This run uses the ASAP7 PDK with modified .lib files. The gates' delay, capacitance and power values were changed, so the results differ from those of the original ASAP7. The other PDK files (.lef, .gds, wire RC) are unchanged.

`src/rtl/imem_boot_loader.sv`:
```
// Byte-stream program loader for the instruction memory; holds the CPU while loading.
// Optional checksum byte per frame when IMEM_LOADER_CHECKSUM_EN is defined.
module imem_boot_loader #(
    parameter int          ADDR_W    = 8,
    parameter logic [7:0]  HDR_BYTE  = 8'hA5,
    parameter logic [31:0] NOP_INSTR = 32'h00000013
) (
    input  logic              clk,
    input  logic              rst_n,
    input  logic              rx_valid,
    input  logic [7:0]        rx_data,
    output logic              rx_ready,
    output logic              mem_we,
    output logic [ADDR_W-1:0] mem_waddr,
    output logic [31:0]       mem_wdata,
    input  logic [31:0]       imem_rdata,
    output logic [31:0]       fetch_instr,
    output logic              cpu_hold,
    output logic              cpu_restart,
    output logic              load_done,
    output logic              load_err
);

    typedef enum logic [2:0] {
        S_IDLE,
        S_COUNT,
        S_BYTE,
        S_WRITE,
        S_FINISH,
        S_CSUM
    } state_t;

    state_t state, state_nxt;

    logic [7:0]        n_q;
    logic [7:0]        cnt_q;
    logic [ADDR_W-1:0] ptr_q;
    logic [1:0]        bidx_q;
    logic [23:0]       word_q;
    logic [ADDR_W-1:0] waddr_q;
    logic [31:0]       wdata_q;
    logic              hold_q;
    logic              done_q;
    logic              xfer;
    logic              last_word;
    state_t            end_st;

`ifdef IMEM_LOADER_CHECKSUM_EN
    logic [7:0] csum_q;
    logic       err_q;
    assign end_st   = S_CSUM;
    assign load_err = err_q;
`else
    assign end_st   = S_FINISH;
    assign load_err = 1'b0;
`endif

    assign xfer        = rx_valid & rx_ready;
    assign last_word   = (cnt_q + 8'd1) == n_q;
    assign mem_we      = (state == S_WRITE);
    assign cpu_restart = (state == S_FINISH);
    assign cpu_hold    = (state != S_IDLE) | hold_q;
    assign mem_waddr   = waddr_q;
    assign mem_wdata   = wdata_q;
    assign load_done   = done_q;
    assign fetch_instr = cpu_hold ? NOP_INSTR : imem_rdata;

    always_ff @(posedge clk or negedge rst_n) begin
        if (!rst_n) state <= S_IDLE;
        else        state <= state_nxt;
    end

    always_comb begin
        state_nxt = state;
        rx_ready  = 1'b1;
        unique case (state)
            S_IDLE: begin
                if (xfer && rx_data == HDR_BYTE) state_nxt = S_COUNT;
            end
            S_COUNT: begin
                if (xfer) state_nxt = (rx_data == 8'd0) ? end_st : S_BYTE;
            end
            S_BYTE: begin
                if (xfer && bidx_q == 2'd3) state_nxt = S_WRITE;
            end
            S_WRITE: begin
                rx_ready  = 1'b0;
                state_nxt = last_word ? end_st : S_BYTE;
            end
            S_FINISH: begin
                rx_ready  = 1'b0;
                state_nxt = S_IDLE;
            end
            S_CSUM: begin
`ifdef IMEM_LOADER_CHECKSUM_EN
                if (xfer) state_nxt = (rx_data == csum_q) ? S_FINISH : S_IDLE;
`else
                state_nxt = S_IDLE;
`endif
            end
            default: state_nxt = S_IDLE;
        endcase
    end

    always_ff @(posedge clk or negedge rst_n) begin
        if (!rst_n) begin
            n_q     <= '0;
            cnt_q   <= '0;
            ptr_q   <= '0;
            bidx_q  <= '0;
            word_q  <= '0;
            waddr_q <= '0;
            wdata_q <= '0;
            hold_q  <= 1'b0;
            done_q  <= 1'b0;
`ifdef IMEM_LOADER_CHECKSUM_EN
            csum_q  <= '0;
            err_q   <= 1'b0;
`endif
        end else begin
            case (state)
                S_IDLE: begin
                    if (xfer && rx_data == HDR_BYTE) begin
                        hold_q <= 1'b0;
`ifdef IMEM_LOADER_CHECKSUM_EN
                        err_q  <= 1'b0;
`endif
                    end
                end
                S_COUNT: begin
                    if (xfer) begin
                        n_q    <= rx_data;
                        cnt_q  <= '0;
                        ptr_q  <= '0;
                        bidx_q <= '0;
`ifdef IMEM_LOADER_CHECKSUM_EN
                        csum_q <= rx_data;
`endif
                    end
                end
                S_BYTE: begin
                    if (xfer) begin
                        bidx_q <= bidx_q + 2'd1;
                        word_q <= {rx_data, word_q[23:8]};
`ifdef IMEM_LOADER_CHECKSUM_EN
                        csum_q <= csum_q ^ rx_data;
`endif
                        // capture on the 4th byte so the write port stays stable
                        if (bidx_q == 2'd3) begin
                            waddr_q <= ptr_q;
                            wdata_q <= {rx_data, word_q};
                        end
                    end
                end
                S_WRITE: begin
                    cnt_q <= cnt_q + 8'd1;
                    ptr_q <= ptr_q + ADDR_W'(1);
                end
                S_FINISH: begin
                    done_q <= 1'b1;
                end
                S_CSUM: begin
`ifdef IMEM_LOADER_CHECKSUM_EN
                    if (xfer && rx_data != csum_q) begin
                        err_q  <= 1'b1;
                        hold_q <= 1'b1;
                    end
`endif
                end
                default: ;
            endcase
        end
    end

endmodule

```
`config.mk`:
```
export PLATFORM = asap7
export DESIGN_NAME = imem_boot_loader
export DESIGN_NICKNAME = d
export VERILOG_FILES = /design/src/rtl/imem_boot_loader.sv
export SDC_FILE = /design/constraint.sdc
export NUM_CORES = 1
export LEC_CHECK = 0
export ABC_AREA = 1
export BC_NLDM_LIB_FILES = /design/modified/asap7sc7p5t_AO_RVT_FF_nldm_211120.lib /design/modified/asap7sc7p5t_INVBUF_RVT_FF_nldm_220122.lib /design/modified/asap7sc7p5t_OA_RVT_FF_nldm_211120.lib /design/modified/asap7sc7p5t_SIMPLE_RVT_FF_nldm_211120.lib /design/modified/asap7sc7p5t_SEQ_RVT_FF_nldm_220123.lib
export BUFFER_PORTS_ARGS = -buffer_cell BUFx3_ASAP7_75t_R
export CAP_MARGIN = 20
export CORE_MARGIN = 1.5
export CORE_UTILIZATION = 50
export CORNER = BC
export DETAILED_ROUTE_END_ITERATION = 8
export HOLD_SLACK_MARGIN = 10.0
export PLACE_DENSITY = 0.75
export SETUP_SLACK_MARGIN = 30.0
export SLEW_MARGIN = 10
export SYNTH_ARGS = -nofsm -noshare
export SYNTH_HDL_FRONTEND = slang
export SYNTH_SLANG_ARGS = --single-unit
```
`constraint.sdc`:
```
# times in ps, capacitances in fF
create_clock -name clk -period 270 [get_ports clk]
set_input_delay 13.5 -clock clk [delete_from_list [all_inputs] [get_ports clk]]
set_output_delay 13.5 -clock clk [all_outputs]
set_load 2 [all_outputs]
```
`asap7_excerpts/config.mk`:
```
# Excerpt of asap7/config.mk
# A value set with ?= is a default, which the design's own settings replace.
export DONT_USE_CELLS          = *x1p*_ASAP7* *xp*_ASAP7*
export DONT_USE_CELLS          += SDF* ICG*
export PLACE_DENSITY ?= 0.60
export MIN_ROUTING_LAYER       ?= M2
export MIN_CLK_ROUTING_LAYER   ?= M4
export MAX_ROUTING_LAYER       ?= M7
```
`asap7_excerpts/tech.lef`:
```
# Excerpt of asap7/lef/asap7_tech_1x_201209.lef
LAYER M2
  TYPE ROUTING ;
  DIRECTION HORIZONTAL ;
  WIDTH 0.018 ;
  PITCH 0.045 0.036 ;
END M2
LAYER M3
  TYPE ROUTING ;
  DIRECTION VERTICAL ;
  PITCH 0.036 ;
  WIDTH 0.018 ;
END M3
LAYER M4
  TYPE ROUTING ;
  DIRECTION HORIZONTAL ;
  PITCH 0.048 ;
  WIDTH 0.024 ;
END M4
LAYER M5
  TYPE ROUTING ;
  DIRECTION VERTICAL ;
  PITCH 0.048 ;
  WIDTH 0.024 ;
END M5
LAYER M6
  TYPE ROUTING ;
  DIRECTION HORIZONTAL ;
  PITCH 0.064 ;
  WIDTH 0.032 ;
END M6
LAYER M7
  TYPE ROUTING ;
  DIRECTION VERTICAL ;
  PITCH 0.064 ;
  WIDTH 0.032 ;
  TYPE ROUTING ;
  DIRECTION VERTICAL ;
END M7
# Excerpt of asap7/lef/asap7sc7p5t_28_R_1x_220121a.lef
SITE asap7sc7p5t
  CLASS CORE ;
  SIZE 0.054 BY 0.270 ;
END asap7sc7p5t
```
`asap7_excerpts/setRC.tcl`:
```
# Excerpt of asap7/setRC.tcl
# Resistance in kohm and capacitance in fF, per um of wire. Final timing uses extracted values instead.
set_layer_rc -layer M2 -resistance 4.62311E-02 -capacitance 1.84542E-01
set_layer_rc -layer M3 -resistance 3.63251E-02 -capacitance 1.53955E-01
set_layer_rc -layer M4 -resistance 2.03083E-02 -capacitance 1.89434E-01
set_layer_rc -layer M5 -resistance 1.93005E-02 -capacitance 1.71593E-01
set_layer_rc -layer M6 -resistance 1.18619E-02 -capacitance 1.76146E-01
set_layer_rc -layer M7 -resistance 1.25311E-02 -capacitance 1.47030E-01
set_wire_rc -signal -resistance 3.23151E-02 -capacitance 1.73323E-01
set_wire_rc -clock -resistance 5.13971E-02 -capacitance 1.44549E-01
```
`asap7_excerpts/modified/cells.lib`:
```
/* modified .lib (not the original values) */
/* An excerpt, not the whole library; the values are the modified ones that the flow read. Cells:
   for some kinds of gate, the type with the most total area after synthesis of run 1. It also
   covers part of the worst setup path after layout of run 1. Delay tables are given for some arcs
   of that path, cut to the rows and columns near its slews and loads. Of an arc's conditions, only
   those that set its delay on the path are kept. The other tables are samples, cut to their first
   index points. Units and nominal conditions, the same in each file, are given once. Everything
   else is left out. */
/* /design/modified/asap7sc7p5t_AO_RVT_FF_nldm_211120.lib (modified) */
library (asap7sc7p5t_AO_RVT_FF_nldm_211120) {
  delay_model : table_lookup;
  capacitive_load_unit (1,ff);
  leakage_power_unit : "1pW";
  time_unit : "1ps";
  voltage_unit : "1V";
  input_threshold_pct_fall : 50;
  input_threshold_pct_rise : 50;
  nom_voltage : 0.77;
  output_threshold_pct_fall : 50;
  output_threshold_pct_rise : 50;
  slew_lower_threshold_pct_fall : 10;
  slew_lower_threshold_pct_rise : 10;
  slew_upper_threshold_pct_fall : 90;
  slew_upper_threshold_pct_rise : 90;
  lu_table_template (delay_template_7x7_x1) {
    variable_1 : input_net_transition;
    variable_2 : total_output_net_capacitance;
  }
  power_lut_template (power_template_7x7_x1) {
    variable_1 : input_transition_time;
    variable_2 : total_output_net_capacitance;
  }
  cell (AO21x1_ASAP7_75t_R) {
    area : 0.08748;
    leakage_power () {
      value : 62.3315;
    }
    pin (Y) {
      direction : output;
      function : "(A1 * A2) + (B)";
      max_capacitance : 46.08;
      timing () {
        related_pin : "B";
        timing_sense : positive_unate;
        timing_type : combinational;
        when : "(!A1 * A2)";
        cell_rise (delay_template_7x7_x1) {
          index_1 ("5, 10");
          index_2 ("0.72, 1.44");
          values ( \
            "7.13667, 8.60961", \
            "8.16394, 9.6175" \
          );
        }
      }
      internal_power () {
        related_pin : "B";
        when : "(!A1 * !A2)";
        rise_power (power_template_7x7_x1) {
          index_1 ("5, 10, 20");
          index_2 ("0.72, 1.44");
          values ( \
            "0.0946679, 0.0991215", \
            "0.0901223, 0.093787", \
            "0.0874608, 0.0907828" \
          );
        }
      }
    }
    pin (A1) {
      direction : input;
      capacitance : 0.539407;
    }
    pin (A2) {
      direction : input;
      capacitance : 0.551731;
    }
    pin (B) {
      direction : input;
      capacitance : 0.551983;
    }
  }
}
/* /design/modified/asap7sc7p5t_INVBUF_RVT_FF_nldm_220122.lib (modified) */
library (asap7sc7p5t_INVBUF_RVT_FF_nldm_211120) {
  lu_table_template (delay_template_7x7_x1) {
    variable_1 : input_net_transition;
    variable_2 : total_output_net_capacitance;
  }
  cell (BUFx2_ASAP7_75t_R) {
    area : 0.0729;
    leakage_power () {
      value : 76.5412;
    }
    pin (Y) {
      direction : output;
      function : "A";
      max_capacitance : 92.16;
    }
    pin (A) {
      direction : input;
      capacitance : 0.605894;
    }
  }
  cell (BUFx3_ASAP7_75t_R) {
    area : 0.08748;
    pin (Y) {
      direction : output;
      function : "A";
      max_capacitance : 92.16;
      timing () {
        related_pin : "A";
        timing_sense : positive_unate;
        timing_type : combinational;
        cell_rise (delay_template_7x7_x1) {
          index_1 ("10, 20");
          index_2 ("11.52, 23.04, 46.08");
          values ( \
            "15.3909, 22.2812, 35.9424", \
            "17.1912, 24.0838, 37.7552" \
          );
        }
      }
    }
    pin (A) {
      direction : input;
      capacitance : 0.728189;
    }
  }
  cell (INVx1_ASAP7_75t_R) {
    area : 0.04374;
    leakage_power () {
      value : 36.5301;
    }
    pin (Y) {
      direction : output;
      function : "!A";
      max_capacitance : 46.08;
    }
    pin (A) {
      direction : input;
      capacitance : 0.704227;
    }
  }
  cell (INVx2_ASAP7_75t_R) {
    area : 0.05832;
    pin (Y) {
      direction : output;
      function : "!A";
      max_capacitance : 92.16;
      timing () {
        related_pin : "A";
        timing_sense : negative_unate;
        timing_type : combinational;
        cell_rise (delay_template_7x7_x1) {
          index_1 ("40, 80, 160");
          index_2 ("2.88, 5.76, 11.52, 23.04");
          values ( \
            "9.41919, 13.3309, 19.1163, 28.794", \
            "12.7034, 17.9129, 25.7402, 37.4497", \
            "17.2617, 24.3094, 34.8921, 50.6029" \
          );
        }
      }
    }
    pin (A) {
      direction : input;
      capacitance : 1.36006;
    }
  }
}
/* /design/modified/asap7sc7p5t_OA_RVT_FF_nldm_211120.lib (modified) */
library (asap7sc7p5t_OA_RVT_FF_nldm_211120) {
  lu_table_template (delay_template_7x7_x1) {
    variable_1 : input_net_transition;
    variable_2 : total_output_net_capacitance;
  }
  cell (OA21x2_ASAP7_75t_R) {
    area : 0.10206;
    leakage_power () {
      value : 117.209;
    }
    pin (Y) {
      direction : output;
      function : "(A1 * B) + (A2 * B)";
      max_capacitance : 92.16;
      timing () {
        related_pin : "A1";
        timing_sense : positive_unate;
        timing_type : combinational;
        cell_rise (delay_template_7x7_x1) {
          index_1 ("5, 10");
          index_2 ("1.44, 2.88, 5.76");
          values ( \
            "12.9397, 15.0333, 18.6195", \
            "14.1488, 16.2429, 19.8263" \
          );
        }
      }
    }
    pin (A1) {
      direction : input;
      capacitance : 0.531787;
    }
    pin (A2) {
      direction : input;
      capacitance : 0.557701;
    }
    pin (B) {
      direction : input;
      capacitance : 0.547236;
    }
  }
}
/* /design/modified/asap7sc7p5t_SIMPLE_RVT_FF_nldm_211120.lib (modified) */
library (asap7sc7p5t_SIMPLE_RVT_FF_nldm_250407) {
  lu_table_template (delay_template_7x7) {
    variable_1 : input_net_transition;
    variable_2 : total_output_net_capacitance;
  }
  power_lut_template (power_template_7x7) {
    variable_1 : input_transition_time;
    variable_2 : total_output_net_capacitance;
  }
  cell (AND3x1_ASAP7_75t_R) {
    area : 0.08748;
    cell_leakage_power : 74.7995;
    leakage_power () {
      value : 74.7995;
    }
    pin (Y) {
      direction : output;
      function : "(A * B * C)";
      max_capacitance : 46.08;
      timing () {
        related_pin : "A";
        timing_sense : positive_unate;
        timing_type : combinational;
        cell_rise (delay_template_7x7) {
          index_1 ("40, 80");
          index_2 ("0.72, 1.44");
          values ( \
            "15.1189, 16.8291", \
            "18.2613, 19.9892" \
          );
        }
      }
      internal_power () {
        related_pin : "C";
        rise_power (power_template_7x7) {
          index_1 ("5, 10");
          index_2 ("0.72, 1.44, 2.88");
          values ( \
            "0.34764, 0.357081, 0.368473", \
            "0.337389, 0.346728, 0.358156" \
          );
        }
      }
    }
    pin (A) {
      direction : input;
      capacitance : 0.829719;
    }
    pin (B) {
      direction : input;
      capacitance : 0.777808;
    }
    pin (C) {
      direction : input;
      capacitance : 0.81968;
    }
  }
  cell (AND4x1_ASAP7_75t_R) {
    area : 0.10206;
    pin (Y) {
      direction : output;
      function : "(A * B * C * D)";
      max_capacitance : 46.08;
      timing () {
        related_pin : "A";
        timing_sense : positive_unate;
        timing_type : combinational;
        cell_rise (delay_template_7x7) {
          index_1 ("5, 10");
          index_2 ("1.44, 2.88, 5.76");
          values ( \
            "14.2477, 17.396, 22.8539", \
            "14.9993, 18.1397, 23.6001" \
          );
        }
      }
    }
    pin (A) {
      direction : input;
      capacitance : 0.835139;
    }
    pin (B) {
      direction : input;
      capacitance : 0.779601;
    }
    pin (C) {
      direction : input;
      capacitance : 0.777381;
    }
    pin (D) {
      direction : input;
      capacitance : 0.800171;
    }
  }
  cell (NAND2x1_ASAP7_75t_R) {
    area : 0.08748;
    cell_leakage_power : 46.7346;
    leakage_power () {
      value : 46.7346;
    }
    pin (Y) {
      direction : output;
      function : "(!A) + (!B)";
      max_capacitance : 46.08;
      timing () {
        related_pin : "A";
        timing_sense : negative_unate;
        timing_type : combinational;
        cell_rise (delay_template_7x7) {
          index_1 ("5, 10, 20");
          index_2 ("0.72, 1.44");
          values ( \
            "7.057, 8.87905", \
            "8.54852, 10.3815", \
            "11.1878, 13.3687" \
          );
        }
      }
    }
    pin (A) {
      direction : input;
      capacitance : 1.33794;
    }
    pin (B) {
      direction : input;
      capacitance : 1.33988;
    }
  }
  cell (NOR2x1_ASAP7_75t_R) {
    area : 0.08748;
    cell_leakage_power : 34.4047;
    leakage_power () {
      value : 34.4047;
    }
    pin (Y) {
      direction : output;
      function : "(!A * !B)";
      max_capacitance : 46.08;
      timing () {
        related_pin : "A";
        timing_sense : negative_unate;
        timing_type : combinational;
        cell_rise (delay_template_7x7) {
          index_1 ("5, 10");
          index_2 ("0.72, 1.44, 2.88");
          values ( \
            "5.97205, 7.63477, 10.8868", \
            "7.04476, 8.76055, 12.0289" \
          );
        }
      }
    }
    pin (A) {
      direction : input;
      capacitance : 1.29643;
    }
    pin (B) {
      direction : input;
      capacitance : 1.31399;
    }
  }
  cell (OR3x1_ASAP7_75t_R) {
    area : 0.08748;
    pin (Y) {
      direction : output;
      function : "(A) + (B) + (C)";
      max_capacitance : 46.08;
      timing () {
        related_pin : "A";
        timing_sense : positive_unate;
        timing_type : combinational;
        cell_rise (delay_template_7x7) {
          index_1 ("10, 20");
          index_2 ("1.44, 2.88, 5.76");
          values ( \
            "8.75901, 11.2987, 16.2445", \
            "10.0274, 12.6019, 17.5587" \
          );
        }
      }
    }
    pin (A) {
      direction : input;
      capacitance : 0.745212;
    }
    pin (B) {
      direction : input;
      capacitance : 0.699033;
    }
    pin (C) {
      direction : input;
      capacitance : 0.736746;
    }
  }
  cell (OR4x1_ASAP7_75t_R) {
    area : 0.10206;
    cell_leakage_power : 41.657;
    leakage_power () {
      value : 41.657;
    }
    pin (Y) {
      direction : output;
      function : "(A) + (B) + (C) + (D)";
      max_capacitance : 46.08;
    }
    pin (A) {
      direction : input;
      capacitance : 0.7489;
    }
    pin (B) {
      direction : input;
      capacitance : 0.699555;
    }
    pin (C) {
      direction : input;
      capacitance : 0.698061;
    }
    pin (D) {
      direction : input;
      capacitance : 0.718705;
    }
  }
  cell (TIEHIx1_ASAP7_75t_R) {
    area : 0.04374;
    cell_leakage_power : 1.06376;
    leakage_power () {
      value : 1.06376;
    }
    pin (H) {
      direction : output;
      function : "1";
    }
  }
  cell (XOR2x2_ASAP7_75t_R) {
    area : 0.16038;
    cell_leakage_power : 137.216;
    leakage_power () {
      value : 137.216;
    }
    pin (Y) {
      direction : output;
      function : "(A * !B) + (!A * B)";
      max_capacitance : 92.16;
      timing () {
        related_pin : "A";
        timing_sense : non_unate;
        timing_type : combinational;
        cell_rise (delay_template_7x7) {
          index_1 ("5, 10");
          index_2 ("1.44, 2.88");
          values ( \
            "15.2561, 16.9635", \
            "16.2252, 17.9353" \
          );
        }
      }
    }
    pin (A) {
      direction : input;
      capacitance : 1.27466;
    }
    pin (B) {
      direction : input;
      capacitance : 1.38463;
    }
  }
}
/* /design/modified/asap7sc7p5t_SEQ_RVT_FF_nldm_220123.lib (modified) */
library (asap7sc7p5t_SEQ_RVT_FF_nldm_220123) {
  lu_table_template (delay_template_7x7) {
    variable_1 : input_net_transition;
    variable_2 : total_output_net_capacitance;
  }
  power_lut_template (passive_power_template_7x1) {
    variable_1 : input_transition_time;
  }
  cell (DFFASRHQNx1_ASAP7_75t_R) {
    area : 0.37908;
    leakage_power () {
      value : 234.525;
    }
    pin (QN) {
      direction : output;
      function : "IQN";
      max_capacitance : 46.08;
      timing () {
        related_pin : "CLK";
        timing_sense : non_unate;
        timing_type : rising_edge;
        cell_fall (delay_template_7x7) {
          index_1 ("10, 20, 40");
          index_2 ("0.72, 1.44, 2.88");
          values ( \
            "36.5324, 40.2988, 46.3627", \
            "39.2225, 42.9829, 49.0551", \
            "43.2066, 46.9639, 53.0272" \
          );
        }
      }
    }
    pin (CLK) {
      direction : input;
      capacitance : 0.618877;
      internal_power () {
        when : "(!D * !RESETN * !SETN * !QN)";
        rise_power (passive_power_template_7x1) {
          index_1 ("5, 10");
          values ( \
            "0.297705, 0.293397" \
          );
        }
      }
    }
    pin (D) {
      direction : input;
      capacitance : 0.766818;
    }
    pin (RESETN) {
      direction : input;
      capacitance : 0.987578;
    }
    pin (SETN) {
      direction : input;
      capacitance : 1.43229;
    }
    ff (IQN,IQNN) {
      clear : "!SETN";
      clocked_on : "CLK";
      next_state : "!D";
      preset : "!RESETN";
    }
  }
}
```
The following results are with the modified .lib, not the original.
* The excerpt's cells in the synthesized netlist of run 1
Cells by type:
- DFFASRHQNx1 | count 94, area 35.634 µm²
- AND3x1 | count 76, area 6.648 µm²
- AO21x1 | count 73, area 6.386 µm²
- INVx1 | count 94, area 4.112 µm²
- NOR2x1 | count 38, area 3.324 µm²
- BUFx2 | count 28, area 2.041 µm²
- XOR2x2 | count 12, area 1.925 µm²
- OA21x2 | count 14, area 1.429 µm²
- NAND2x1 | count 12, area 1.050 µm²
- OR4x1 | count 7, area 0.714 µm²
- OR3x1 | count 3, area 0.262 µm²
- INVx2 | count 2, area 0.117 µm²
- AND4x1 | count 1, area 0.102 µm²
- BUFx3 | count 1, area 0.087 µm²
- TIEHIx1 | count 1, area 0.044 µm²
- types not in the excerpt (17) | count 43, area 5.293 µm²
- total | count 499, area 69.168 µm²

* Slew, load and delay along the final worst setup path of run 1
Extracted parasitics: loads include the wires, and delays are computed at the effective capacitance, not at the whole load.
Launch: kind reg2reg, launch clock arrival 33.6 ps
Arc by arc:
- DFFASRHQNx1 | pins CLK->QN, transitions rise->fall, input wire delay 0.0 ps, slew at the input 17.6 ps, load 0.79 fF, arc delay 38.9 ps
- BUFx3 | pins A->Y, transitions fall->fall, input wire delay 0.1 ps, slew at the input 14.0 ps, load 29.53 fF, arc delay 21.0 ps
- INVx2 | pins A->Y, transitions fall->rise, input wire delay 7.5 ps, slew at the input 45.2 ps, load 6.13 fF, arc delay 14.1 ps
- OR3x1 | pins A->Y, transitions rise->rise, input wire delay 0.6 ps, slew at the input 18.4 ps, load 3.33 fF, arc delay 13.1 ps
- AND2x4 | pins A->Y, transitions rise->rise, input wire delay 0.3 ps, slew at the input 15.0 ps, load 1.85 fF, arc delay 9.8 ps
- AND4x1 | pins A->Y, transitions rise->rise, input wire delay 0.2 ps, slew at the input 4.6 ps, load 3.60 fF, arc delay 18.6 ps
- BUFx3 | pins A->Y, transitions rise->rise, input wire delay 0.1 ps, slew at the input 18.1 ps, load 32.00 fF, arc delay 23.4 ps
- AND3x1 | pins A->Y, transitions rise->rise, input wire delay 10.2 ps, slew at the input 58.4 ps, load 0.67 fF, arc delay 16.4 ps
- AO21x1 | pins B->Y, transitions rise->rise, input wire delay 0.0 ps, slew at the input 6.2 ps, load 0.93 fF, arc delay 7.8 ps
At the end point: data arrival time 215.8 ps, required time 290.5 ps, setup slack 74.8 ps

The following results are with the modified .lib, not the original.
==> metrics.yaml, run 1 <==
reg2reg_to: "mem_wdata[25]"
skew_ps: 3.26
cts_setup_buffers: 0
r2r-start: "state[1]"
critPathArrivalTime_ps: 216
cts_made_buffers: 9
yosysSeqAreaShare_pct: 51.5
synth_ff_type: "DFFASRHQNx1"
netlist_instances: 499
gp_congestion: 0.567
slew_violations: 0
pre_cts_ws_ps: 84.9
clock.fmax_mhz: 5120
wl_m4_um: 224
yosysTopAreaCellShare_pct: 51.5
boundaryPins: 121
hold_path.class: "in2reg"
drive_gt1_share_pct: 30.5
clockBufferDepth: 2
cts_tree: "done"
critPathCaptureType: "flop"
die_area_um2: 218
viasPerCell: 6.14
hold_depth: 5
fin_crit_sh_pct: 72.3
fin_setup_tns_ps: 0
fin_util_pct: 65.7
yosysTopAreaCell: "DFFASRHQNx1"
finalPower_mw: 2.04
final_nets: 778
n_antenna_cell: 0
route.layer.m2.wl_um: 555
postPlaceCellArea_um2: 84.0
worst_pin_slew_ps: 142
crit_fanout: 33
finalHoldViolCount: 0
initial_core_util_pct: 50.8
grt_pass1_vias: 4723
io_buffers: 119
clock-sinks: 94
cp.required_ps: 291
final_area_um2: 89.3
area_growth_pct: 29.1
grt_pass1_wl_mm: 2.33
fin_ws_ps: 74.8
wire_per_inst_um: 1.78
ys_async_sr_fraction_pct: 100
rrSetupSlack_ps: 75
dr.pass1.iters: 3
syn_area_per_cell_um2: 0.139
status: "finished clean"
cp-start-kind: "flop"
clk_pin_slew_ps: 18
dr_wl_m3_um: 648
peakVddDrop_v: 0.00643
critPathKind: "reg2reg"
grt_overflow: 0
reg2reg_depth: 8
layout_min_cycle_time_ps: 195
rsz0062_at_grt: "false"
power.leakage_nw: 43.7
startpoint: "state[1]"
num_rows: 43
cts_resized: 0
gr-usage-all-layers_pct: 8.36
ant_nets: 0
synth_cell_types: 32
yosys-top-cells-count: "DFFASRHQNx1 (94), INVx1 (94), AND3x1 (76)"
routed_wl_mm: 1.47
ys_ff_latch: 94
clk_latency_ps: 34
vias: 5074
syn_area_um2: 69.2
fp.dieW_um: 14.8
synth_warnings: 1
relSlewSlack_pct: 55.6
fillers: 741
coreArea_um2: 136
cts.htree.levels: 3
grt_max_degree: 66
finalSetupViolCount: 0
powerDensity_nw_per_um2: 22800
cap_violations: 0
cp-endpoint: "mem_wdata[25]"
first_iter_violations: 153
die_y_um: 14.8
synth.area.top_cells: "DFFASRHQNx1 (52%), AND3x1 (9.6%), AO21x1 (9.2%)"
root_buffer: "BUFx4"
hold_buffers: 40
dpl.hpwl_mm: 1.07
drc_errors: 0
-- state kept, by name, summed over array words and instances, names as in the netlist --
register	count
bidx_q	2
cnt_q	8
load_done	1
mem_waddr	8
mem_wdata	32
n_q	8
ptr_q	8
state	3
word_q	24
-- per-stage QoR --
step                      std cells  hold slack [ps]
after floorplan                 592            -2.73
after global placement          768             23.3
after detailed placement        769             15.3
after CTS                       825             10.4
after global routing            826             10.8
final                           826             11.7
-- how the worst min path moves through the flow --
stage	from	endpoint
final	rx_data[1]	word_q[17]
after floorplan	rst_n	bidx_q[0]
after global placement	rx_data[6]	word_q[22]
after CTS	rx_data[7]	mem_wdata[31]
after detailed placement	rst_n	mem_waddr[4]
after global routing	rx_data[1]	word_q[17]
-- cells in the final DEF (no fill, tap or decap), drive strengths merged --
master / Yosys / layout
AND2: 10 / 10
AND3: 76 / 76
AND4: 1 / 1
AO21: 73 / 73
AO22: 7 / 7
AO31: 1 / 1
AO32: 4 / 4
AOI21: 5 / 5
AOI211: 2 / 2
BUF: 34 / 177
CKINVDC: 0 / 3
DFFASRHQN: 94 / 94
INV: 98 / 100
NAND2: 12 / 12
NOR2: 39 / 39
OA21: 14 / 14
OA22: 1 / 1
OAI21: 2 / 2
OR3: 4 / 4
OR4: 7 / 7
OR5: 1 / 1
TIEHI: 1 / 94
TIELO: 1 / 1
XOR2: 12 / 12
-- worst max-delay path: stages (launching register included) --
cell and delay (ps):
DFFASRHQNx1 39, BUFx3 21, INVx2 14, OR3x1 13, AND2x4 10, AND4x1 19
BUFx3 23, AND3x1 16, AO21x1 8
-- layout make-up --
cell class / count / area [um^2] / share of cell area [%]
Multi-Input combinational cell: 271 / 26.2 / 29.3
Clock inverter: 5 / 1.17 / 1.31
Sequential cell: 94 / 35.6 / 39.9
Tap cell: 86 / 2.51 / 2.81
Timing Repair Buffer: 166 / 14.2 / 15.9
Tie cell: 95 / 4.16 / 4.65
Clock buffer: 11 / 1.14 / 1.27
Inverter: 98 / 4.37 / 4.90
-- kinds of logic after synthesis --
family	share of synthesized area [%]
AND/OR/NAND/NOR	19.5
buffers and inverters	10.5
AO/OA/AOI/OAI	15.5
flip-flops	51.5
XOR/XNOR	2.78
other	0.126
-- power by group --
part	switching (mW)	internal, mW	leakage (nW)
clock network	0.220	0.0987	1.24
registers	0.126	0.637	12.5
logic	0.497	0.458	30.0
-- per-layer routing --
layer  GRT usage [%]  share of wire [%]  vias to the layer above
M1                 -                  -                     1970
M2              18.6                 38                     2695
M3              15.3                 44                      370
M4              4.89                 15                       39
M5              2.63                2.7                        0
M6                 0                  0                        0
M7                 0                  0                        -
(Power assumes the default switching activity.)
==> run 2: changes to the inputs <==
==> constraint.sdc (replaced) <==
# times in ps, capacitances in fF
create_clock -name clk -period 188 [get_ports clk]
set_input_delay 9.4 -clock clk [delete_from_list [all_inputs] [get_ports clk]]
set_output_delay 9.4 -clock clk [all_outputs]
set_load 2 [all_outputs]
The following results are with the modified .lib, not the original.
==> run 2 against run 1 <==
  * Cell count grew 4.0%
  * Count of clock-buffer cells in the layout did not move
  * Worst hold slack worse by 2.0 ps
  * Combinational power up 53%
  * Register-to-register slack worse by 50 ps
  * Final area is 3.8% higher
  * Fmax up 19%
==> metrics.yaml, run 2 (synthesis gave the netlist of run 1 again) <==
fin_util_pct: 68.1
m2_usage_pct: 19.3
p_int_mw: 1.76
critPathArrivalTime_ps: 184
relSlewSlack_pct: 70.8
cts.htree.levels: 3
switchingPower_mw: 1.22
slew_violations: 0
boundaryPins: 121
wire_per_inst_um: 1.82
hold_path.class: "in2async"
cap_violations: 0
grt_pass1_wl_mm: 2.49
cpMostUsedCell: "BUFx3"
n_antenna_cell: 0
critPathKind: "reg2reg"
peakVddDrop_v: 0.00804
final_cell_mix: "BUFx3 (142), DFFASRHQNx1 (94), TIEHIx1 (94), INVx1 (93), AND3x1 (76)"
powerDensity_nw_per_um2: 32200
fp.dieW_um: 14.8
die_y_um: 14.8
final_nets: 812
cp-start-kind: "flop"
finalHoldViolCount: 0
global_route.usage.m3_pct: 16.6
rsz0062_at_grt: "true"
gr-usage-m4_pct: 5.66
vias: 5339
num_rows: 43
die_area_um2: 218
finalSetupViolCount: 0
final_area_um2: 92.7
skew_ps: 2.91
top_usage_layer: "M2"
clk_latency_ps: 34
first_iter_violations: 140
drc_errors: 0
io_buffers: 119
routed_wl_mm: 1.56
largest_reg_flops: 32
gr-usage-all-layers_pct: 8.88
dr.pass1.iters: 3
cp.required_ps: 208
drive_gt1_share_pct: 34.5
fin_setup_tns_ps: 0
grt_pass1_vias: 4978
initial_core_util_pct: 50.8
area_growth_pct: 34.0
root_buffer: "BUFx4"
final_common_cell: "BUFx3"
swShare_pct: 41.0
status: "finished clean"
worst_pin_slew_ps: 93.5
power.leakage_nw: 48.8
coreArea_um2: 136
grt_overflow: 0
clk_pin_slew_ps: 16
critPathCaptureType: "flop"
cp_slowest_cell: "DFFASRHQNx1"
clockBufferDepth: 2
layout_min_cycle_time_ps: 163
ant_nets: 0
postPlaceCellArea_um2: 84.7
seq_power_share_pct: 36.6
clock-sinks: 94
crit_fanout: 11
slowest_delay_ps: 47
cts_tree: "done"
cts_made_buffers: 9
dpl.hpwl_mm: 1.10
finalPower_mw: 2.98
reg2reg_depth: 8
gp_congestion: 0.586
viasPerCell: 6.22
fin_crit_sh_pct: 86.9
clock.fmax_mhz: 6120
pwr-share-clk_pct: 14.3
combPwrFrac_pct: 49.1
grt_max_degree: 50
path_cells: "BUFx3, OR3x2, AND2x4, AND4x2, AND2x6, BUFx3, NAND2x1, OA21x2"
-- run 2: path summary, 6_finish.rpt --
kind	endpoint	slack (ps)	startpoint
setup / recovery	mem_wdata[6]	25	state[0]
hold / removal	ptr_q[0]	10	rst_n
setup reg to reg	mem_wdata[6]	25	state[0]
hold reg to reg	mem_waddr[6]	38	mem_waddr[6]
max in group asynchronous	mem_wdata[4]	153	rst_n
min in group clk	mem_wdata[28]	13	rx_data[4]
-- run 2: cell type report --
type / count / area, um^2
Inverter: 98 / 4.64
Clock inverter: 4 / 0.350
Timing Repair Buffer: 200 / 17.6
Multi-Input combinational cell: 271 / 26.6
Clock buffer: 11 / 1.12
Tap cell: 86 / 2.51
Fill cell: 721 / 43.4
Tie cell: 95 / 4.16
Sequential cell: 94 / 35.6
-- run 2: repair_timing --
| item | in CTS | in global routing |
|---|---|---|
| hold endpoints to repair | 107 | 0 |
| gates resized for setup | 13 | 17 |
| pin swaps | 0 | 43 |
| endpoints found under the setup margin | 73 | 74 |
| hold buffers | 48 | 0 |
| setup buffers | 9 | 10 |
-- run 2: power by group through the flow --
stage | clock [mW] | sequential (mW) | combinational [mW]
2_1_floorplan | 0 | 1.09 | 0.930
3_3_place_gp | 0 | 1.10 | 1.33
3_5_place_dp | 0 | 1.11 | 1.35
4_1_cts | 0.426 | 1.09 | 1.44
5_1_grt | 0.447 | 1.11 | 1.53
6_report | 0.427 | 1.09 | 1.46
-- run 2: routing by layer --
metal	wire, um	up-vias
M7	0	-
M6	0	0
M5	35	0
M4	234	36
M3	741	371
M2	550	2895
M1	-	2037
-- run 2: metrics by stage --
stage	cells	worst slack (ps)	hold slack (ps)
global placement	777	20.6	14.4
floorplan	592	23.8	-6.83
detailed placement	777	17.3	13.7
finish	859	24.6	9.76
CTS	849	30.4	12.3
global route	859	24.1	11.3
-- run 2: critical path, delay by kind of cell (launching register included) --
kind	cells	cell delay, ps
DFF	1	47
buffers and inverters	2	27
and+or+nand+nor	5	57
AOI/OAI and AO/OA	1	13
==> run 3: changes to the inputs <==
--- a/config.mk
+++ b/config.mk
@@ -10,11 +10,11 @@
 export BUFFER_PORTS_ARGS = -buffer_cell BUFx3_ASAP7_75t_R
 export CAP_MARGIN = 20
 export CORE_MARGIN = 1.5
-export CORE_UTILIZATION = 50
+export CORE_UTILIZATION = 55
 export CORNER = BC
 export DETAILED_ROUTE_END_ITERATION = 8
 export HOLD_SLACK_MARGIN = 10.0
-export PLACE_DENSITY = 0.75
+export PLACE_DENSITY = 0.82
 export SETUP_SLACK_MARGIN = 30.0
 export SLEW_MARGIN = 10
 export SYNTH_ARGS = -nofsm -noshare
The following results are with the modified .lib, not the original.
==> run 3 against run 2 <==
  * Die area is 7.3% lower
  * First-iteration DRC count increased by 5.0%
  * Final area fell by 1.5%
  * Non-clock buffer count decreased by 10
  * Register-to-register slack improved by 7 ps
  * Setup slack better by 7.1 ps
  * Via count grew 0.96%
  * Sequential power is essentially flat
  * Wire length grew 0.19%
  * Power grew 0.13%
==> metrics.yaml, run 3 (synthesis gave the netlist of run 1 again) <==
hold_path.class: "in2reg"
grt_overflow: 0
grt_max_degree: 50
clockBufferDepth: 2
clock-sinks: 94
final_common_cell: "BUFx3"
die_area_um2: 202
largest_reg_flops: 32
critPathCaptureType: "flop"
cp_top_family: "flip-flops"
cp_num_buf_inv: 2
power.leakage_nw: 46.6
cts_tree: "done"
fin_hold_ws_ps: 12.6
layout_min_cycle_time_ps: 156
n_antenna_cell: 0
boundaryPins: 121
first_iter_violations: 147
peakVddDrop_v: 0.0158
combPwrFrac_pct: 48.7
clk_pin_slew_ps: 17
cts_made_buffers: 9
seq_power_share_pct: 36.2
pre_cts_ws_ps: 17.2
fp.dieW_um: 14.2
slew_violations: 0
relSlewSlack_pct: 65.4
pwr-share-clk_pct: 15.1
gp_congestion: 0.584
area_growth_pct: 32.0
path_cells: "BUFx3, BUFx3, XOR2x2, XOR2x2, NAND2x1, AOI211x1, NAND2x1, OR4x1, AOI21x1"
root_buffer: "BUFx4"
cts.htree.levels: 3
gr-usage-all-layers_pct: 9.64
die_y_um: 14.2
skew_ps: 3.18
dr.pass1.iters: 4
worst_pin_slew_ps: 111
grt_pass1_wl_mm: 2.48
initial_core_util_pct: 55.9
io_buffers: 119
slowest_delay_ps: 40
clock.fmax_mhz: 6400
cap_violations: 0
final_nets: 803
coreArea_um2: 124
viasPerCell: 6.36
clk_latency_ps: 34
num_rows: 41
critPathKind: "reg2reg"
dpl.hpwl_mm: 1.12
final_cell_mix: "BUFx3 (137), DFFASRHQNx1 (94), TIEHIx1 (94), INVx1 (93), AND3x1 (76)"
switchingPower_mw: 1.23
p_int_mw: 1.76
cp_slowest_cell: "DFFASRHQNx1"
status: "finished clean"
crit_fanout: 4
critPathArrivalTime_ps: 177
cp.required_ps: 208
fin_util_pct: 73.8
grt_pass1_vias: 5054
ant_nets: 0
routed_wl_mm: 1.57
finalSetupViolCount: 0
cp-start-kind: "flop"
rsz0062_at_grt: "true"
fin_crit_sh_pct: 83.1
drive_gt1_share_pct: 33.2
finalHoldViolCount: 0
powerDensity_nw_per_um2: 32700
fin_ws_ps: 31.7
vias: 5390
wire_per_inst_um: 1.85
fin_setup_tns_ps: 0
swShare_pct: 41.1
drc_errors: 0
-- run 3: cell types whose count changed in the layout (fill, tap and decap cells not counted), moves of 3 or more --
cell and change:
BUFx4f +3, NAND2x1 +4, BUFx6f -5, NAND2x2 -4, BUFx3 -5
-- run 3: path summary, 6_finish.rpt --
kind / startpoint / to / slack, ps / depth (start not counted)
min reg2reg: mem_wdata[17] / mem_wdata[17] / 39 / 2
min: rx_data[4] / mem_wdata[28] / 13 / 6
max: cnt_q[0] / state[2] / 32 / 9
max in group asynchronous: rst_n / mem_wdata[23] / 135 / 6
max reg2reg: cnt_q[0] / state[2] / 32 / 9
min in group asynchronous: rst_n / n_q[5] / 15 / 6
-- run 3: worst register-to-register path, delay by kind of cell (launching register included) --
family          cells  stage delay (ps)
flops               1               40
compound gates      2               19
xor+xnor            2               32
simple gates        3               30
buf+inv             2               23
-- run 3: routing by layer --
layer | routed length [um] | GRT usage (%)
M7 | 0 | 0
M6 | 0 | 0
M5 | 36 | 2.52
M4 | 279 | 5.78
M3 | 734 | 19.0
M2 | 515 | 20.3
-- run 3: power by group through the flow --
stage	registers, mW	logic, mW	clock network, mW
after floorplan	1.09	0.930	0
after global placement	1.10	1.33	0
after detailed placement	1.11	1.34	0
after CTS	1.09	1.44	0.451
after global routing	1.10	1.53	0.472
final	1.08	1.46	0.450
-- run 3: layout make-up --
type	instances	area, um^2
Timing Repair Buffer	190	16.2
Fill cell	581	32.4
Tap cell	82	2.39
Inverter	98	4.64
Multi-Input combinational cell	272	26.4
Clock inverter	4	0.598
Sequential cell	94	35.6
Clock buffer	12	1.27
Tie cell	95	4.16
-- run 3: through the flow --
| step | power (mW) | cell area, um^2 | instances |
|---|---|---|---|
| final | 2.99 | 91.3 | 847 |
| after detailed placement | 2.45 | 84.3 | 771 |
| after global placement | 2.43 | 84.3 | 771 |
| after global routing | 3.10 | 91.3 | 847 |
| after floorplan | 2.02 | 73.3 | 592 |
| after CTS | 2.97 | 90.4 | 842 |
-- run 3: what timing repair did --
action	in CTS	in global routing
endpoints found under the setup margin	80	47
pin swaps	0	3
hold buffers	48	1
gates resized for setup	10	7
setup buffers	7	3
gates cloned	0	1
hold endpoints to repair	75	6
